## src/rtl/vram_pkg.sv

```systemverilog
// rtl/vram_pkg.sv - shared geometry, fill character and engine state encoding
// Purpose: constants for the 80x60 character RAM and the block-engine state enum,
//          imported by vram_fill_engine and vram_arbiter.
// Ports:   none (package).
package vram_pkg;

    localparam int COLS  = 80;
    localparam int ROWS  = 60;
    localparam int AW    = 13;
    localparam int DW    = 7;
    localparam int CELLS = ROWS * COLS;

    localparam logic [DW-1:0] FILL = 7'h20;

    // Last cell overall, and last destination cell of the row-move phase of a scroll.
    localparam logic [AW-1:0] LAST_CELL = AW'(CELLS - 1);
    localparam logic [AW-1:0] LAST_MOVE = AW'((ROWS - 1) * COLS - 1);
    localparam logic [AW-1:0] ROW_STEP  = AW'(COLS);

    typedef enum logic [2:0] {
        ENG_IDLE,
        ENG_CLR,
        ENG_SCR_RD,
        ENG_SCR_WR,
        ENG_SCR_FILL
    } eng_state_e;

endpackage

```

## src/rtl/vram_fill_engine.sv

```systemverilog
// rtl/vram_fill_engine.sv - block engine: screen clear and one-row scroll-up
// Purpose: walks the character RAM one cell per granted access. Clear writes FILL
//          everywhere; scroll copies cell ptr+COLS to ptr for all but the last row,
//          then fills the last row with FILL.
// Ports:   clk_i, clrn_i        clock, synchronous active-low reset
//          cmd_clear_i/_scroll_i start pulses (ignored while busy_o)
//          eng_gnt_i            access granted this cycle by the arbiter
//          ram_rdata_i          RAM read data (valid the cycle after a read grant)
//          eng_req_o/we_o/addr_o/wdata_o  access request towards the arbiter
//          busy_o               engine not idle
module vram_fill_engine
    import vram_pkg::*;
(
    input  logic          clk_i,
    input  logic          clrn_i,
    input  logic          cmd_clear_i,
    input  logic          cmd_scroll_i,
    input  logic          eng_gnt_i,
    input  logic [DW-1:0] ram_rdata_i,
    output logic          eng_req_o,
    output logic          eng_we_o,
    output logic [AW-1:0] eng_addr_o,
    output logic [DW-1:0] eng_wdata_o,
    output logic          busy_o
);

    eng_state_e    state_q, state_d;
    logic [AW-1:0] ptr_q, ptr_d;
    logic [DW-1:0] hold_q, hold_d;
    logic          rd_pend_q, rd_pend_d;

    always_ff @(posedge clk_i) begin
        if (!clrn_i) begin
            state_q   <= ENG_IDLE;
            ptr_q     <= '0;
            hold_q    <= '0;
            rd_pend_q <= 1'b0;
        end else begin
            state_q   <= state_d;
            ptr_q     <= ptr_d;
            hold_q    <= hold_d;
            rd_pend_q <= rd_pend_d;
        end
    end

    always_comb begin
        state_d     = state_q;
        ptr_d       = ptr_q;
        hold_d      = hold_q;
        rd_pend_d   = 1'b0;
        eng_req_o   = 1'b0;
        eng_we_o    = 1'b0;
        eng_addr_o  = ptr_q;
        eng_wdata_o = FILL;

        // Read data is only on the bus for one cycle, so it is captured
        // unconditionally even if the following write is stalled.
        if (rd_pend_q) begin
            hold_d = ram_rdata_i;
        end

        unique case (state_q)
            ENG_IDLE: begin
                if (cmd_clear_i) begin
                    state_d = ENG_CLR;
                    ptr_d   = '0;
                end else if (cmd_scroll_i) begin
                    state_d = ENG_SCR_RD;
                    ptr_d   = '0;
                end
            end
            ENG_CLR, ENG_SCR_FILL: begin
                eng_req_o = 1'b1;
                eng_we_o  = 1'b1;
                if (eng_gnt_i) begin
                    if (ptr_q == LAST_CELL) begin
                        state_d = ENG_IDLE;
                        ptr_d   = '0;
                    end else begin
                        ptr_d = ptr_q + 1'b1;
                    end
                end
            end
            ENG_SCR_RD: begin
                eng_req_o  = 1'b1;
                eng_addr_o = ptr_q + ROW_STEP;
                if (eng_gnt_i) begin
                    rd_pend_d = 1'b1;
                    state_d   = ENG_SCR_WR;
                end
            end
            ENG_SCR_WR: begin
                eng_req_o   = 1'b1;
                eng_we_o    = 1'b1;
                // A write granted in the capture cycle takes the data straight
                // from the RAM, so an uncontended move costs two cycles.
                eng_wdata_o = rd_pend_q ? ram_rdata_i : hold_q;
                if (eng_gnt_i) begin
                    ptr_d   = ptr_q + 1'b1;
                    state_d = (ptr_q == LAST_MOVE) ? ENG_SCR_FILL : ENG_SCR_RD;
                end
            end
            default: begin
                state_d = ENG_IDLE;
            end
        endcase
    end

    assign busy_o = (state_q != ENG_IDLE);

endmodule

```

## src/rtl/vram_arbiter.sv

```systemverilog
// rtl/vram_arbiter.sv - single-port character RAM arbiter (VGA > CPU > block engine)
// Purpose: one RAM access per cycle with fixed priority; steers registered-read
//          data back to the VGA and CPU ports and hosts the block engine.
// Ports:   clk_sys, clrn                 clock, synchronous active-low reset
//          vga_req/vga_addr -> vga_data/vga_valid    scan-out reads, 1-cycle latency
//          cpu_req/we/addr/wdata -> cpu_rdata/cpu_ack  loads and stores
//          cmd_clear/cmd_scroll -> busy  block engine control
//          ram_addr/ram_we/ram_wdata, ram_rdata   RAM port (1-cycle read latency)
module vram_arbiter
    import vram_pkg::*;
(
    input  logic          clk_sys,
    input  logic          clrn,
    input  logic          vga_req,
    input  logic [AW-1:0] vga_addr,
    output logic [DW-1:0] vga_data,
    output logic          vga_valid,
    input  logic          cpu_req,
    input  logic          cpu_we,
    input  logic [AW-1:0] cpu_addr,
    input  logic [DW-1:0] cpu_wdata,
    output logic [DW-1:0] cpu_rdata,
    output logic          cpu_ack,
    input  logic          cmd_clear,
    input  logic          cmd_scroll,
    output logic          busy,
    output logic [AW-1:0] ram_addr,
    output logic          ram_we,
    output logic [DW-1:0] ram_wdata,
    input  logic [DW-1:0] ram_rdata
);

    logic          vga_gnt, cpu_gnt, eng_gnt;
    logic          eng_req, eng_we;
    logic [AW-1:0] eng_addr;
    logic [DW-1:0] eng_wdata;

    logic          vga_pend_q, cpu_pend_q, cpu_load_q;
    logic [DW-1:0] vga_hold_q, vga_hold_d;
    logic [DW-1:0] cpu_hold_q, cpu_hold_d;

    vram_fill_engine u_engine (
        .clk_i        (clk_sys),
        .clrn_i       (clrn),
        .cmd_clear_i  (cmd_clear),
        .cmd_scroll_i (cmd_scroll),
        .eng_gnt_i    (eng_gnt),
        .ram_rdata_i  (ram_rdata),
        .eng_req_o    (eng_req),
        .eng_we_o     (eng_we),
        .eng_addr_o   (eng_addr),
        .eng_wdata_o  (eng_wdata),
        .busy_o       (busy)
    );

    // No grants while in reset keeps the RAM port quiet during clrn=0.
    // cpu_pend_q blocks re-granting a request in its own ack cycle.
    assign vga_gnt = clrn & vga_req;
    assign cpu_gnt = clrn & cpu_req & ~vga_req & ~cpu_pend_q;
    assign eng_gnt = clrn & eng_req & ~vga_req & ~cpu_gnt;

    always_comb begin
        ram_addr  = '0;
        ram_we    = 1'b0;
        ram_wdata = '0;
        if (vga_gnt) begin
            ram_addr = vga_addr;
        end else if (cpu_gnt) begin
            ram_addr  = cpu_addr;
            ram_we    = cpu_we;
            ram_wdata = cpu_we ? cpu_wdata : '0;
        end else if (eng_gnt) begin
            ram_addr  = eng_addr;
            ram_we    = eng_we;
            ram_wdata = eng_we ? eng_wdata : '0;
        end
    end

    // Returned data is presented in the cycle the RAM delivers it and held after.
    assign vga_hold_d = vga_pend_q ? ram_rdata : vga_hold_q;
    assign cpu_hold_d = (cpu_pend_q & cpu_load_q) ? ram_rdata : cpu_hold_q;

    always_ff @(posedge clk_sys) begin
        if (!clrn) begin
            vga_pend_q <= 1'b0;
            cpu_pend_q <= 1'b0;
            cpu_load_q <= 1'b0;
            vga_hold_q <= '0;
            cpu_hold_q <= '0;
        end else begin
            vga_pend_q <= vga_gnt;
            cpu_pend_q <= cpu_gnt;
            cpu_load_q <= cpu_gnt & ~cpu_we;
            vga_hold_q <= vga_hold_d;
            cpu_hold_q <= cpu_hold_d;
        end
    end

    assign vga_data  = vga_hold_d;
    assign vga_valid = vga_pend_q;
    assign cpu_rdata = cpu_hold_d;
    assign cpu_ack   = cpu_pend_q;

endmodule
```

## config.mk

```make
export PLATFORM = asap7
export DESIGN_NAME = vram_arbiter
export DESIGN_NICKNAME = d
export VERILOG_FILES = /design/src/rtl/vram_pkg.sv /design/src/rtl/vram_fill_engine.sv /design/src/rtl/vram_arbiter.sv
export SDC_FILE = /design/constraint.sdc
export NUM_CORES = 1
export LEC_CHECK = 0
export BUFFER_PORTS_ARGS = -buffer_cell BUFx4_ASAP7_75t_R
export CAP_MARGIN = 20
export CORE_UTILIZATION = 53
export CORNER = BC
export DETAILED_ROUTE_END_ITERATION = 16
export GPL_TIMING_DRIVEN = 0
export PLACE_DENSITY_LB_ADDON = 0.3
export SLEW_MARGIN = 20
export SYNTH_ARGS = -nofsm -noshare
export SYNTH_HDL_FRONTEND = slang
export SYNTH_HIERARCHICAL = 1
export SYNTH_MINIMUM_KEEP_SIZE = 0
export SYNTH_SLANG_ARGS = --single-unit
```

## constraint.sdc

```tcl
# times in ps, capacitances in fF
create_clock -name clk_sys -period 410 [get_ports clk_sys]
set_clock_uncertainty 10 [all_clocks]
set_input_delay 123 -clock clk_sys [delete_from_list [all_inputs] [get_ports clk_sys]]
set_output_delay 123 -clock clk_sys [all_outputs]
set_load 5 [all_outputs]
```

### Word-level counts from Yosys, hierarchy flattened

Index checks and enable logic that the tools add are counted.

* reductions and logical operators: 9
* bitwise logic cells: 13
* eq/ne operators: 11
* add/sub/neg operators: 2
* mux-type cells: 33

Operators with widths (count)
* 2-to-1 mux 13 bit: 9
* 2-to-1 mux 7 bit: 9
* one-hot mux 13 bit (3 select lines): 1
* equality test 13 bit, second input constant: 2
* 2-to-1 mux 3 bit: 7
* adder 13 x 1 -> 13 bit, second input constant: 1
* adder 13 x 7 -> 13 bit, second input constant: 1
* one-hot mux 3 bit (4 select lines): 1
* bitwise AND 1 bit: 9
* equality test 3 x 2 -> 1 bit, second input constant: 2
* 2-to-1 mux 1 bit: 6
* inequality test 2 bit, second input constant: 3
* nonzero test 3 bit: 2
* AND reduction 5 bit: 1
* NOT 1 bit: 4
* AND reduction 4 bit: 1
* OR reduction 4 bit: 1
* equality test 3 x 1 -> 1 bit, second input constant: 1
* equality test 3 bit, second input constant: 1
* zero test 3 bit: 1
* inequality test 3 bit, second input constant: 1
* OR reduction 3 bit: 1
* inequality test 2 x 1 -> 1 bit, second input constant: 1
* AND reduction 2 bit: 1
* OR reduction 2 bit: 1

* word-level logic and storage cells: 77
* register bits after elaboration: 41
* output and inout bits: 38

### Logic depth before layout (Yosys ltp)

Gate-level depths: netlist of run 1.

* depth after elaboration: 9
* mapped depth: 14

### Cells and area by module

Netlist of run 1, hierarchy kept.

Modules (own cells, without submodules)
* vram_fill_engine: cells each 183, area an instance 22.191 sq um, instances 1, seq. area each 6.998 sq um
* vram_arbiter: cells each 107, area an instance 14.828 sq um, instances 1, seq. area each 4.957 sq um

### Worst setup path before layout of run 1

Ideal clock, no wire load.

* path kind: register to output
* start: register u_engine.ptr_q[4]
* end: output ram_addr[12]
* path buffers: 1
* slack: 64.8 ps
* cell stages (with the launch flop): 8
* data required time: 277.0 ps
* arrival time: 212.2 ps
* cell sequence: DFFHQNx1 -> BUFx3 -> OR2x2 -> AND2x2 -> OR4x1 -> OR3x1 -> XOR2x2 -> AO222x2

* longest elaborated chain between the ends: 5

Ends and longest elaborated chain
* start: declaration: line vram_fill_engine.sv:28 `logic [AW-1:0] ptr_q, ptr_d;`
* start signal: assignment: line vram_fill_engine.sv:40 `ptr_q <= ptr_d;`
* adder 13 x 7 -> 13 bit: line vram_fill_engine.sv:86 `eng_addr_o = ptr_q + ROW_STEP;`
* 2-to-1 mux 13 bit: line vram_fill_engine.sv:62 `unique case (state_q)`
* net eng_addr[12]: line vram_arbiter.sv:35 `logic [AW-1:0] eng_addr;`
* 2-to-1 mux 13 bit: line vram_arbiter.sv:72 `end else if (eng_gnt) begin`
* 2-to-1 mux 13 bit: line vram_arbiter.sv:68 `end else if (cpu_gnt) begin`
* 2-to-1 mux 13 bit: line vram_arbiter.sv:66 `if (vga_gnt) begin`
* end: declaration: line vram_arbiter.sv:27 `output logic [AW-1:0] ram_addr,`

The timed path passes the listed nets, and every way through them passes these cells.

### Final worst setup path of run 1

* start: register u_engine.ptr_q[4]
* end: output ram_addr[10]

Same word-level chain as after synthesis.

==> reports/results.ini, run 1 <==
[cts]
clk_latency_ps=41
htree_levels=2
cts_buffers=5
cts_buffer_depth=2
clock_sinks=41
root_buffer=BUFx2
cts_tree=done
cts.clk_slew.worst_paths_ps=30

[global_route]
overflow=0
grt.total_usage=0.0942
grt_pass1_wl_mm=1.33
grt_pass1_vias=2850
grt_max_degree=15

[logic_synthesis]
yosysUniqueCellTypes=30
netlist_area_um2=37.0
ys_ff_latch=41
synth_nets=337
synth_ff_type=DFFHQNx1
synth-async-reset-ratio=0
ys_seq_area_frac=0.323
yosysWarningCount=33
synthCells=290
synth_top_area_share=0.323
yosys-top-cells-area=DFFHQNx1, OAI21x1, OA21x2
syn_avg_cell_area_um2=0.128
yosys.area.top_type=DFFHQNx1

[critical_path]
path_class=reg -> out
cp.arrival_ps=269
end_kind=output pin
crit_chain=BUFx6f, OR2x6, AND2x2, OR4x2, OR3x1, XOR2x2, AO222x2, BUFx4
crit_fanout=6
crit_required_ps=277
cp_slowest_cell=DFFHQNx1
max_stage_delay_ps=41
start_kind=flop

[sta]
worst_pin_slew_ps=65.6
fin_setup_tns_ps=0
hold_violations=0
maxSlewHeadroom=0.795
max_freq_mhz=2490
slew_viol_final=0
period_minus_slack_ps=402
post-route-period-util=0.981
finalSetupViolCount=0
grt_setup_unrepaired=no

[drt]
drt_pass1_iterations=3
wl_per_cell_um=1.86
vias_per_cell=6.73
drtAntennaViolNets=0
drtIter0Drc=136
vias=3027
drc=0
totalWireLength_um=837

[floorplanning]
coreArea_um2=67.4
ios=85
dieHeight_um=10.4
initial_core_util=0.550
die_area_um2=107
die_w_um=10.4
num_rows=30

[power]
power_leakage_uw=0.0348
ir_drop_mv=2.79
cellPowerDensity_nw_per_um2=9140

[outcome]
status=finished, final reports clean

[final_layout]
most-common-layout-cells=BUFx4, DFFHQNx1, AND2x2
final_layout_size_suffix_gt1_frac=0.587
layout_commonest_cell=BUFx4
layout.nets=436
num_antenna_cells=0
area_growth_pct=32.1
utilization=0.726

[placed_design]
gp_congestion=0.535
io_buffer_count=84
dp_hpwl_um=661

[flow_run]
cap_violations=0

[worst_hold_path]
hold_class=reg -> reg

## worst paths after layout
| kind | from | end | slack, ps | cells past startpoint |
|---|---|---|---|---|
| setup / recovery | u_engine/ptr_q[4]$_SDFFE_PN0P_ | ram_addr[10] | 8 | 8 |
| hold / removal | u_engine/hold_q[5]$_SDFF_PN0_ | u_engine/hold_q[5]$_SDFF_PN0_ | 37 | 2 |
| setup reg to reg | u_engine/state_q[0]$_SDFFE_PN0P_ | u_engine/ptr_q[4]$_SDFFE_PN0P_ | 91 | 13 |
| hold reg to reg | u_engine/hold_q[5]$_SDFF_PN0_ | u_engine/hold_q[5]$_SDFF_PN0_ | 37 | 2 |
## layout make-up
type                            count  area, µm²
Timing Repair Buffer               92       9.27
Multi-Input combinational cell    207       22.2
Clock inverter                      2      0.175
Sequential cell                    41       12.0
Inverter                           19      0.860
Buffer                             23       2.20
Clock buffer                        6      0.437
Tap cell                           60       1.75
Fill cell                         343       18.5
## power breakdown
part	switching [µW]	leakage, µW	internal [µW]
combinational	102	0.0276	98.0
clock	53.7	0.000391	23.2
sequential	6.83	0.00678	163
total	163	0.0348	284
## cells in the mapped netlist, types with 3 or more instances
cell type and instances:
AND2x2 26, AND3x1 9, AO21x1 8, AO222x2 13
AO32x1 7, AOI21x1 3, BUFx2 13, BUFx3 4
BUFx6f 5, DFFHQNx1 41, INVx1 18, NAND2x1 15
NOR2x1 22, OA211x2 7, OA21x2 24, OAI21x1 22
OR2x2 10, OR3x1 14, OR4x1 3, OR4x2 4
XNOR2x2 4, XOR2x2 8
## layer usage
metal / wire length, µm / vias up / track usage / share of wire
M7: 0 / - / 0 / 0
M6: 0 / 0 / 0 / 0
M5: 44 / 0 / 0.0395 / 0.053
M4: 76 / 47 / 0.0268 / 0.091
M3: 376 / 185 / 0.172 / 0.45
M2: 339 / 1575 / 0.224 / 0.41
M1: - / 1220 / - / -
## flip-flops by register name, summed over array words and instances, names as in the netlist
| register | cells |
|---|---|
| cpu_ack | 1 |
| cpu_hold_q | 7 |
| cpu_load_q | 1 |
| u_engine/hold_q | 7 |
| u_engine/ptr_q | 13 |
| u_engine/rd_pend_q | 1 |
| u_engine/state_q | 3 |
| vga_hold_q | 7 |
| vga_valid | 1 |
## worst max-delay path: cells and delay by family, from the launching register on
family / cells / cell delay (ps)
AO/OA/AOI/OAI: 1 / 30
AND/OR/NAND/NOR: 4 / 97
buffers and inverters: 2 / 38
XOR/XNOR: 1 / 20
flip-flops: 1 / 41
## kinds of logic (layout without fill, tap and decap cells)
group,count (synthesis),after routing,synth area share
and+or+nand+nor,111,111,0.275
xor gates and xnor gates,12,12,0.0520
AOI/OAI and AO/OA,84,84,0.269
buffers and inverters,42,142,0.0807
DFF,41,41,0.323
## through the flow
step                      cell area [µm²]  hold slack, ps  total power (µW)  setup WS, ps  std cells
final                                48.9            36.5               447          7.64        450
after floorplan                      37.0            34.2               323          64.8        290
after global placement               47.3            35.4               368          21.0        434
after global routing                 48.9            39.4               459         0.724        450
after CTS                            48.2            37.0               441         0.580        443
after detailed placement             47.3            35.8               370          20.7        434
## what timing repair did
| action | CTS | global route |
|---|---|---|
| hold buffers | 0 | 0 |
| hold endpoints to repair | 0 | 0 |
| resized for setup | 3 | 3 |
| setup buffers | 1 | 7 |
| pin swaps | 1 | 2 |
| endpoints found under the setup margin | 4 | 19 |
(Power assumes the default switching activity.)
==> run 2: changes to the inputs <==
- ABC_AREA: default -> 1
- CORE_UTILIZATION: 53 -> 55
- CTS_CLUSTER_DIAMETER: default -> 25
==> run 2 against run 1 <==
Against the previous run: fmax up 1.7%; clock-buffer cell count unchanged; design area up 18%; sequential cell count unchanged; sequential power about the same; combinational power up 49%; hold slack worse by 0.48 ps; die area up 15%; via count up 7.4%; critical path depth up 2; global-route usage down 0.59 points; final cell count up 18%; critical path type unchanged; largest cell class unchanged; highest routed layer unchanged.
==> reports/results.ini, run 2 <==
[outcome]
status=finished, final reports clean

[cts]
clk_latency_ps=42  ; about the same
htree_levels=2  ; unchanged
cts_buffer_depth=2  ; unchanged
root_buffer=BUFx2
clock_sinks=41  ; unchanged
ctsHoldBuffers=0  ; unchanged
cts.clk_slew.worst_paths_ps=31  ; about the same
cts_tree=done
cts_buffers=5  ; unchanged

[power]
power_leakage_uw=0.0387  ; +11%
cellPowerDensity_nw_per_um2=10000  ; +9.7%
ir_drop_mv=3.32  ; +19%

[critical_path]
crit_chain=BUFx16f, NAND2x2, NOR2x2, AO21x1, NAND3x1, NOR2x2, INVx4, BUFx12f, OAI21x1, BUFx4
start_kind=flop
max_stage_delay_ps=47  ; +6 ps
end_kind=output pin
cp.arrival_ps=263  ; -7 ps
reg2reg_depth=12  ; -1
reg2reg_from=u_engine/state_q[2]$_SDFFE_PN0P_
cp_slowest_cell=DFFHQNx1
r2r_end=u_engine/ptr_q[9]$_SDFFE_PN0P_
path_class=reg -> out
crit_required_ps=277  ; about the same
cp_common_cell=NOR2x2
crit_fanout=10  ; +4
r2r_slack_ps=103  ; +13 ps

[logic_synthesis]
synth_top_area_share=0.261  ; -0.0616
yosysUniqueCellTypes=28  ; -6.7%
ys_ff_latch=41  ; unchanged
yosys.area.top_type=DFFHQNx1
netlist_area_um2=45.7  ; +24%
synth_ff_type=DFFHQNx1
synth_most_common_cell=INVx1
yosys-top-cells-area=DFFHQNx1, OAI21x1, NOR2x1
syn_avg_cell_area_um2=0.123  ; -3.4%
synthCells=371  ; +28%
ys_seq_area_frac=0.261  ; -0.0616
yosysWarningCount=33  ; unchanged
synth_common_cells=INVx1, NOR2x1, DFFHQNx1
synth_nets=418  ; +24%
synth-async-reset-ratio=0  ; unchanged

[global_route]
grt_pass1_wl_mm=1.44  ; +7.9%
overflow=0  ; unchanged
grt.total_usage=0.0883  ; -0.00593
grt_max_degree=16  ; +1
grt_pass1_vias=3220  ; +13%

[final_layout]
final_area_um2=57.6  ; +18%
largest_reg_flops=13  ; unchanged
most-common-layout-cells=BUFx4, INVx1, NOR2x1
num_antenna_cells=0  ; unchanged
final_layout_size_suffix_gt1_frac=0.388  ; -0.199
layout.nets=510  ; +17%
layout_commonest_cell=BUFx4
top_register=u_engine/ptr_q
area_growth_pct=25.9
final_cell_count_no_fill=530  ; +18%

[drt]
drc=0  ; unchanged
wl_m2_um=325  ; -4.1%
vias_per_cell=6.14  ; -8.8%
drtAntennaViolNets=0  ; unchanged
totalWireLength_um=852  ; +1.8%
vias=3252  ; +7.4%
drt_pass1_iterations=2  ; -1
wl_per_cell_um=1.61  ; -14%
dr_wl_m3_um=416  ; +11%
wl_m4_um=67  ; -12%
drtIter0Drc=51  ; -63%

[sta]
slew_viol_final=0  ; unchanged
hold_violations=0  ; unchanged
holdWs_ps=36.0  ; -0.481 ps
maxSlewHeadroom=0.750  ; -0.0449
finalSetupViolCount=0  ; unchanged
max_freq_mhz=2530  ; +1.7%
grt_setup_unrepaired=no
period_minus_slack_ps=396  ; -6.54 ps
worst_pin_slew_ps=80.0  ; +14.4 ps
post-route-period-util=0.965  ; -0.0160
fin_setup_tns_ps=0  ; unchanged

[floorplanning]
ios=85  ; unchanged
num_rows=33  ; +10%
die_w_um=11.1  ; +7.4%
initial_core_util=0.566  ; +0.0163
dieHeight_um=11.1  ; +7.4%
die_area_um2=124  ; +15%
coreArea_um2=80.8  ; +20%

[worst_hold_path]
hold_class=reg -> reg
hold_end=u_engine/hold_q[0]$_SDFF_PN0_
hold_start=u_engine/hold_q[0]$_SDFF_PN0_
whs_path_depth=2  ; unchanged

[placed_design]
dp_hpwl_um=722  ; +9.2%
dpl_cell_area_um2=56.1  ; +19%
post-place-cells=520  ; +20%
io_buffer_count=83  ; -1.2%
gp_congestion=0.542  ; +1.3%

[flow_run]
cap_violations=0  ; unchanged

==> run 2: stage by stage <==
step            util  total power [µW]  worst slack, ps
2_1_floorplan      -               415             72.9
3_3_place_gp   0.694               465             28.7
3_5_place_dp   0.694               467             28.4
4_1_cts        0.712               579             1.80
5_1_grt        0.712               597             1.97
6_report       0.712               577             14.2
==> run 2: critical path: cells and delay by family (launching register included) <==
family	cells	cell delay [ps]
buffers and inverters	4	73
flip-flops	1	47
AO/OA/AOI/OAI	2	27
AND/OR/NAND/NOR	4	68
==> run 2: layer usage <==
layer  GRT usage  part of all wire  vias to the layer above
M2         0.197              0.38                     1680
M1             -                 -                     1345
M6             0                 0                        0
M7             0                 0                        -
M3         0.179              0.49                      170
M4        0.0229             0.079                       57
M5        0.0299             0.049                        0
==> run 2: how the worst max path moves through the flow <==
stage | cells after the start | from | endpoint | slack [ps]
2_1_floorplan | 9 | u_engine/state_q[2]$_SDFFE_PN0P_ | ram_addr[11] | 73
3_3_place_gp | 7 | clrn | ram_addr[8] | 29
3_5_place_dp | 7 | clrn | ram_addr[10] | 28
4_1_cts | 10 | u_engine/state_q[2]$_SDFFE_PN0P_ | ram_addr[2] | 2
5_1_grt | 10 | u_engine/state_q[2]$_SDFFE_PN0P_ | ram_addr[5] | 2
6_report | 10 | u_engine/state_q[2]$_SDFFE_PN0P_ | ram_addr[10] | 14
==> run 2: power by group <==
part	switching (µW)	internal (µW)
clock	59.1	54.1
sequential	5.03	162
combinational	183	114
==> run 2: logic make-up after synthesis <==
family / share of synthesized area
compound gates: 0.202
flops: 0.261
simple gates: 0.376
buf+inv: 0.115
xor+xnor: 0.0456
==> run 2: area by class of cell <==
type | instances | area, µm²
Multi-Input combinational cell | 255 | 28.6
Clock buffer | 6 | 0.802
Inverter | 54 | 2.61
Fill cell | 431 | 23.2
Tap cell | 66 | 1.92
Buffer | 21 | 2.65
Clock inverter | 2 | 0.423
Sequential cell | 41 | 12.0
Timing Repair Buffer | 85 | 8.65
==> run 2: repair_timing <==
item                                    in CTS  in global routing
gates resized for setup                      0                  1
endpoints found under the setup margin      18                 18
pin swaps                                    1                  0
setup buffers                                2                  0
==> run 3: changes to the inputs <==
- RECOVER_POWER: default -> 25
==> run 3 against run 2 <==
Against the previous run: fmax is 0.82% lower; utilization decreased by 0.20 points; total power decreased by 0.11%; final cell count is the same; sequential cell count stayed put; sequential share of layout area rose by 0.058 points; design area fell by 0.28%; non-clock buffer count did not move; critical endpoint is now ram_addr[9].
==> reports/results.ini, run 3 (synthesis gave the netlist of run 2 again) <==
[outcome]
status=finished, final reports clean

[sta]
maxSlewHeadroom=0.750  ; about the same
max_freq_mhz=2510  ; -0.82%
period_minus_slack_ps=399  ; +3.28 ps
hold_violations=0  ; unchanged
fin_setup_tns_ps=0  ; unchanged
slew_viol_final=0  ; unchanged
post-route-period-util=0.973  ; +0.00800
finalSetupViolCount=0  ; unchanged
setup_ws_ps=10.9  ; -3.28 ps
worst_pin_slew_ps=80.0  ; -0.00372 ps
grt_setup_unrepaired=no

[cts]
clk_latency_ps=42  ; about the same
ctsHoldBuffers=0  ; unchanged
cts_buffers=5  ; unchanged
cts_buffer_depth=2  ; unchanged
cts_tree=done
root_buffer=BUFx2
clock_sinks=41  ; unchanged
cts.clk_slew.worst_paths_ps=31  ; about the same
htree_levels=2  ; unchanged

[critical_path]
cp_common_cell=BUFx4
worst-path-buf-inv=4  ; unchanged
cp_slowest_cell=BUFx2
max_stage_delay_ps=35  ; -12 ps
end_kind=output pin
crit_required_ps=277  ; about the same
path_class=in -> out
crit_fanout=10  ; unchanged
cp.arrival_ps=266  ; +3 ps
path_delay_family=buffers and inverters
start_kind=primary input
crit_chain=BUFx4, INVx3, NAND2x2, NOR2x1, BUFx2, AOI21x1, OAI21x1, BUFx4

[flow_run]
cap_violations=0  ; unchanged

[final_layout]
num_antenna_cells=0  ; unchanged
multi_input_area_um2=28.5  ; -0.20%
layout_commonest_cell=BUFx4
layout.area.seq_um2=12.0  ; unchanged
top_register=u_engine/ptr_q
largest_reg_flops=13  ; unchanged
nFillCells=436  ; +1.2%
layout.nets=510  ; unchanged
final_cell_count_no_fill=530  ; unchanged
most-common-layout-cells=BUFx4, INVx1, NOR2x1
final_layout_size_suffix_gt1_frac=0.386  ; -0.00216
area_growth_pct=25.6
final_area_um2=57.4  ; -0.28%

[drt]
drt_pass1_iterations=2  ; unchanged
wl_per_cell_um=1.61  ; unchanged
drtAntennaViolNets=0  ; unchanged
drtIter0Drc=52  ; +2.0%
vias_per_cell=6.12  ; -0.28%
vias=3243  ; -0.28%
drc=0  ; unchanged
totalWireLength_um=852  ; unchanged

[power]
power_uw=577  ; -0.11%
ir_drop_mv=3.31  ; -0.18%
cellPowerDensity_nw_per_um2=10000  ; +0.17%
power_leakage_uw=0.0385  ; -0.49%

[floorplanning]
initial_core_util=0.566  ; unchanged
die_w_um=11.1  ; unchanged
ios=85  ; unchanged
die_area_um2=124  ; unchanged
coreArea_um2=80.8  ; unchanged
num_rows=33  ; unchanged
dieHeight_um=11.1  ; unchanged

[global_route]
grt.total_usage=0.0883  ; unchanged
grt_max_degree=16  ; unchanged
grt_pass1_vias=3220  ; unchanged
overflow=0  ; unchanged
grt_pass1_wl_mm=1.44  ; unchanged

[placed_design]
io_buffer_count=83  ; unchanged
pre_cts_slack_ps=28.4  ; unchanged
dpl_cell_area_um2=56.1  ; unchanged
post-place-cells=520  ; unchanged
gp_congestion=0.542  ; unchanged
dp_hpwl_um=722  ; unchanged

[worst_hold_path]
hold_class=reg -> reg

## run 3: changes by cell type in the layout (fill, tap and decap cells not counted)
cell    delta
NOR2x1     +1
BUFx2      +3
BUFx3      -2
NOR2x2     -1
BUFx6f     -1
## run 3: final cells by class
type | count | share of cell area
Timing Repair Buffer | 85 | 0.151
Clock buffer | 6 | 0.0140
Inverter | 54 | 0.0454
Multi-Input combinational cell | 255 | 0.497
Tap cell | 66 | 0.0335
Buffer | 21 | 0.0444
Clock inverter | 2 | 0.00736
Sequential cell | 41 | 0.208
## run 3: per-layer routing
| layer | up-vias | routed length [µm] | GRT usage | share of wire |
|---|---|---|---|---|
| M7 | - | 0 | 0 | 0 |
| M6 | 0 | 0 | 0 | 0 |
| M5 | 0 | 42 | 0.0299 | 0.049 |
| M4 | 57 | 68 | 0.0229 | 0.080 |
| M3 | 168 | 415 | 0.179 | 0.49 |
| M2 | 1673 | 325 | 0.197 | 0.38 |
| M1 | 1345 | - | - | - |
## run 3: worst paths after layout
check | cells after the start | start | slack, ps | end
worst max-delay path | 8 | vga_req | 11 | ram_addr[9]
worst min-delay path | 2 | u_engine/hold_q[0]$_SDFF_PN0_ | 36 | u_engine/hold_q[0]$_SDFF_PN0_
worst max register to register | 12 | u_engine/state_q[2]$_SDFFE_PN0P_ | 103 | u_engine/ptr_q[9]$_SDFFE_PN0P_
worst min register to register | 2 | u_engine/hold_q[0]$_SDFF_PN0_ | 36 | u_engine/hold_q[0]$_SDFF_PN0_
## run 3: worst register-to-register path: stages (launching register included)
cell	delay (ps)
DFFHQNx1	47
BUFx16f	21
NAND2x2	18
NOR2x2	16
AO21x1	20
NAND3x1	17
NOR2x2	19
AOI21x1	18
AOI21x1	25
NAND3x1	23
OAI21x1	23
BUFx12f	27
AOI21x1	13
## run 3: metrics by stage
step	util	hold slack, ps
6_report	0.710	36.0
3_3_place_gp	0.694	34.8
4_1_cts	0.712	36.4
5_1_grt	0.710	37.7
2_1_floorplan	-	33.7
3_5_place_dp	0.694	34.8
## run 3: report_power, final
| group | leakage (µW) | internal, µW | switching [µW] |
|---|---|---|---|
| clock | 0.000850 | 54.1 | 59.1 |
| sequential | 0.00674 | 162 | 5.03 |
| combinational | 0.0309 | 114 | 183 |
## run 3: what timing repair did
item,CTS,global route
pin swaps,1,0
resized for setup,0,1
setup buffers,2,0
setup endpoints to repair,18,18
gates cloned,0,0
endpoints found under the hold margin,0,0
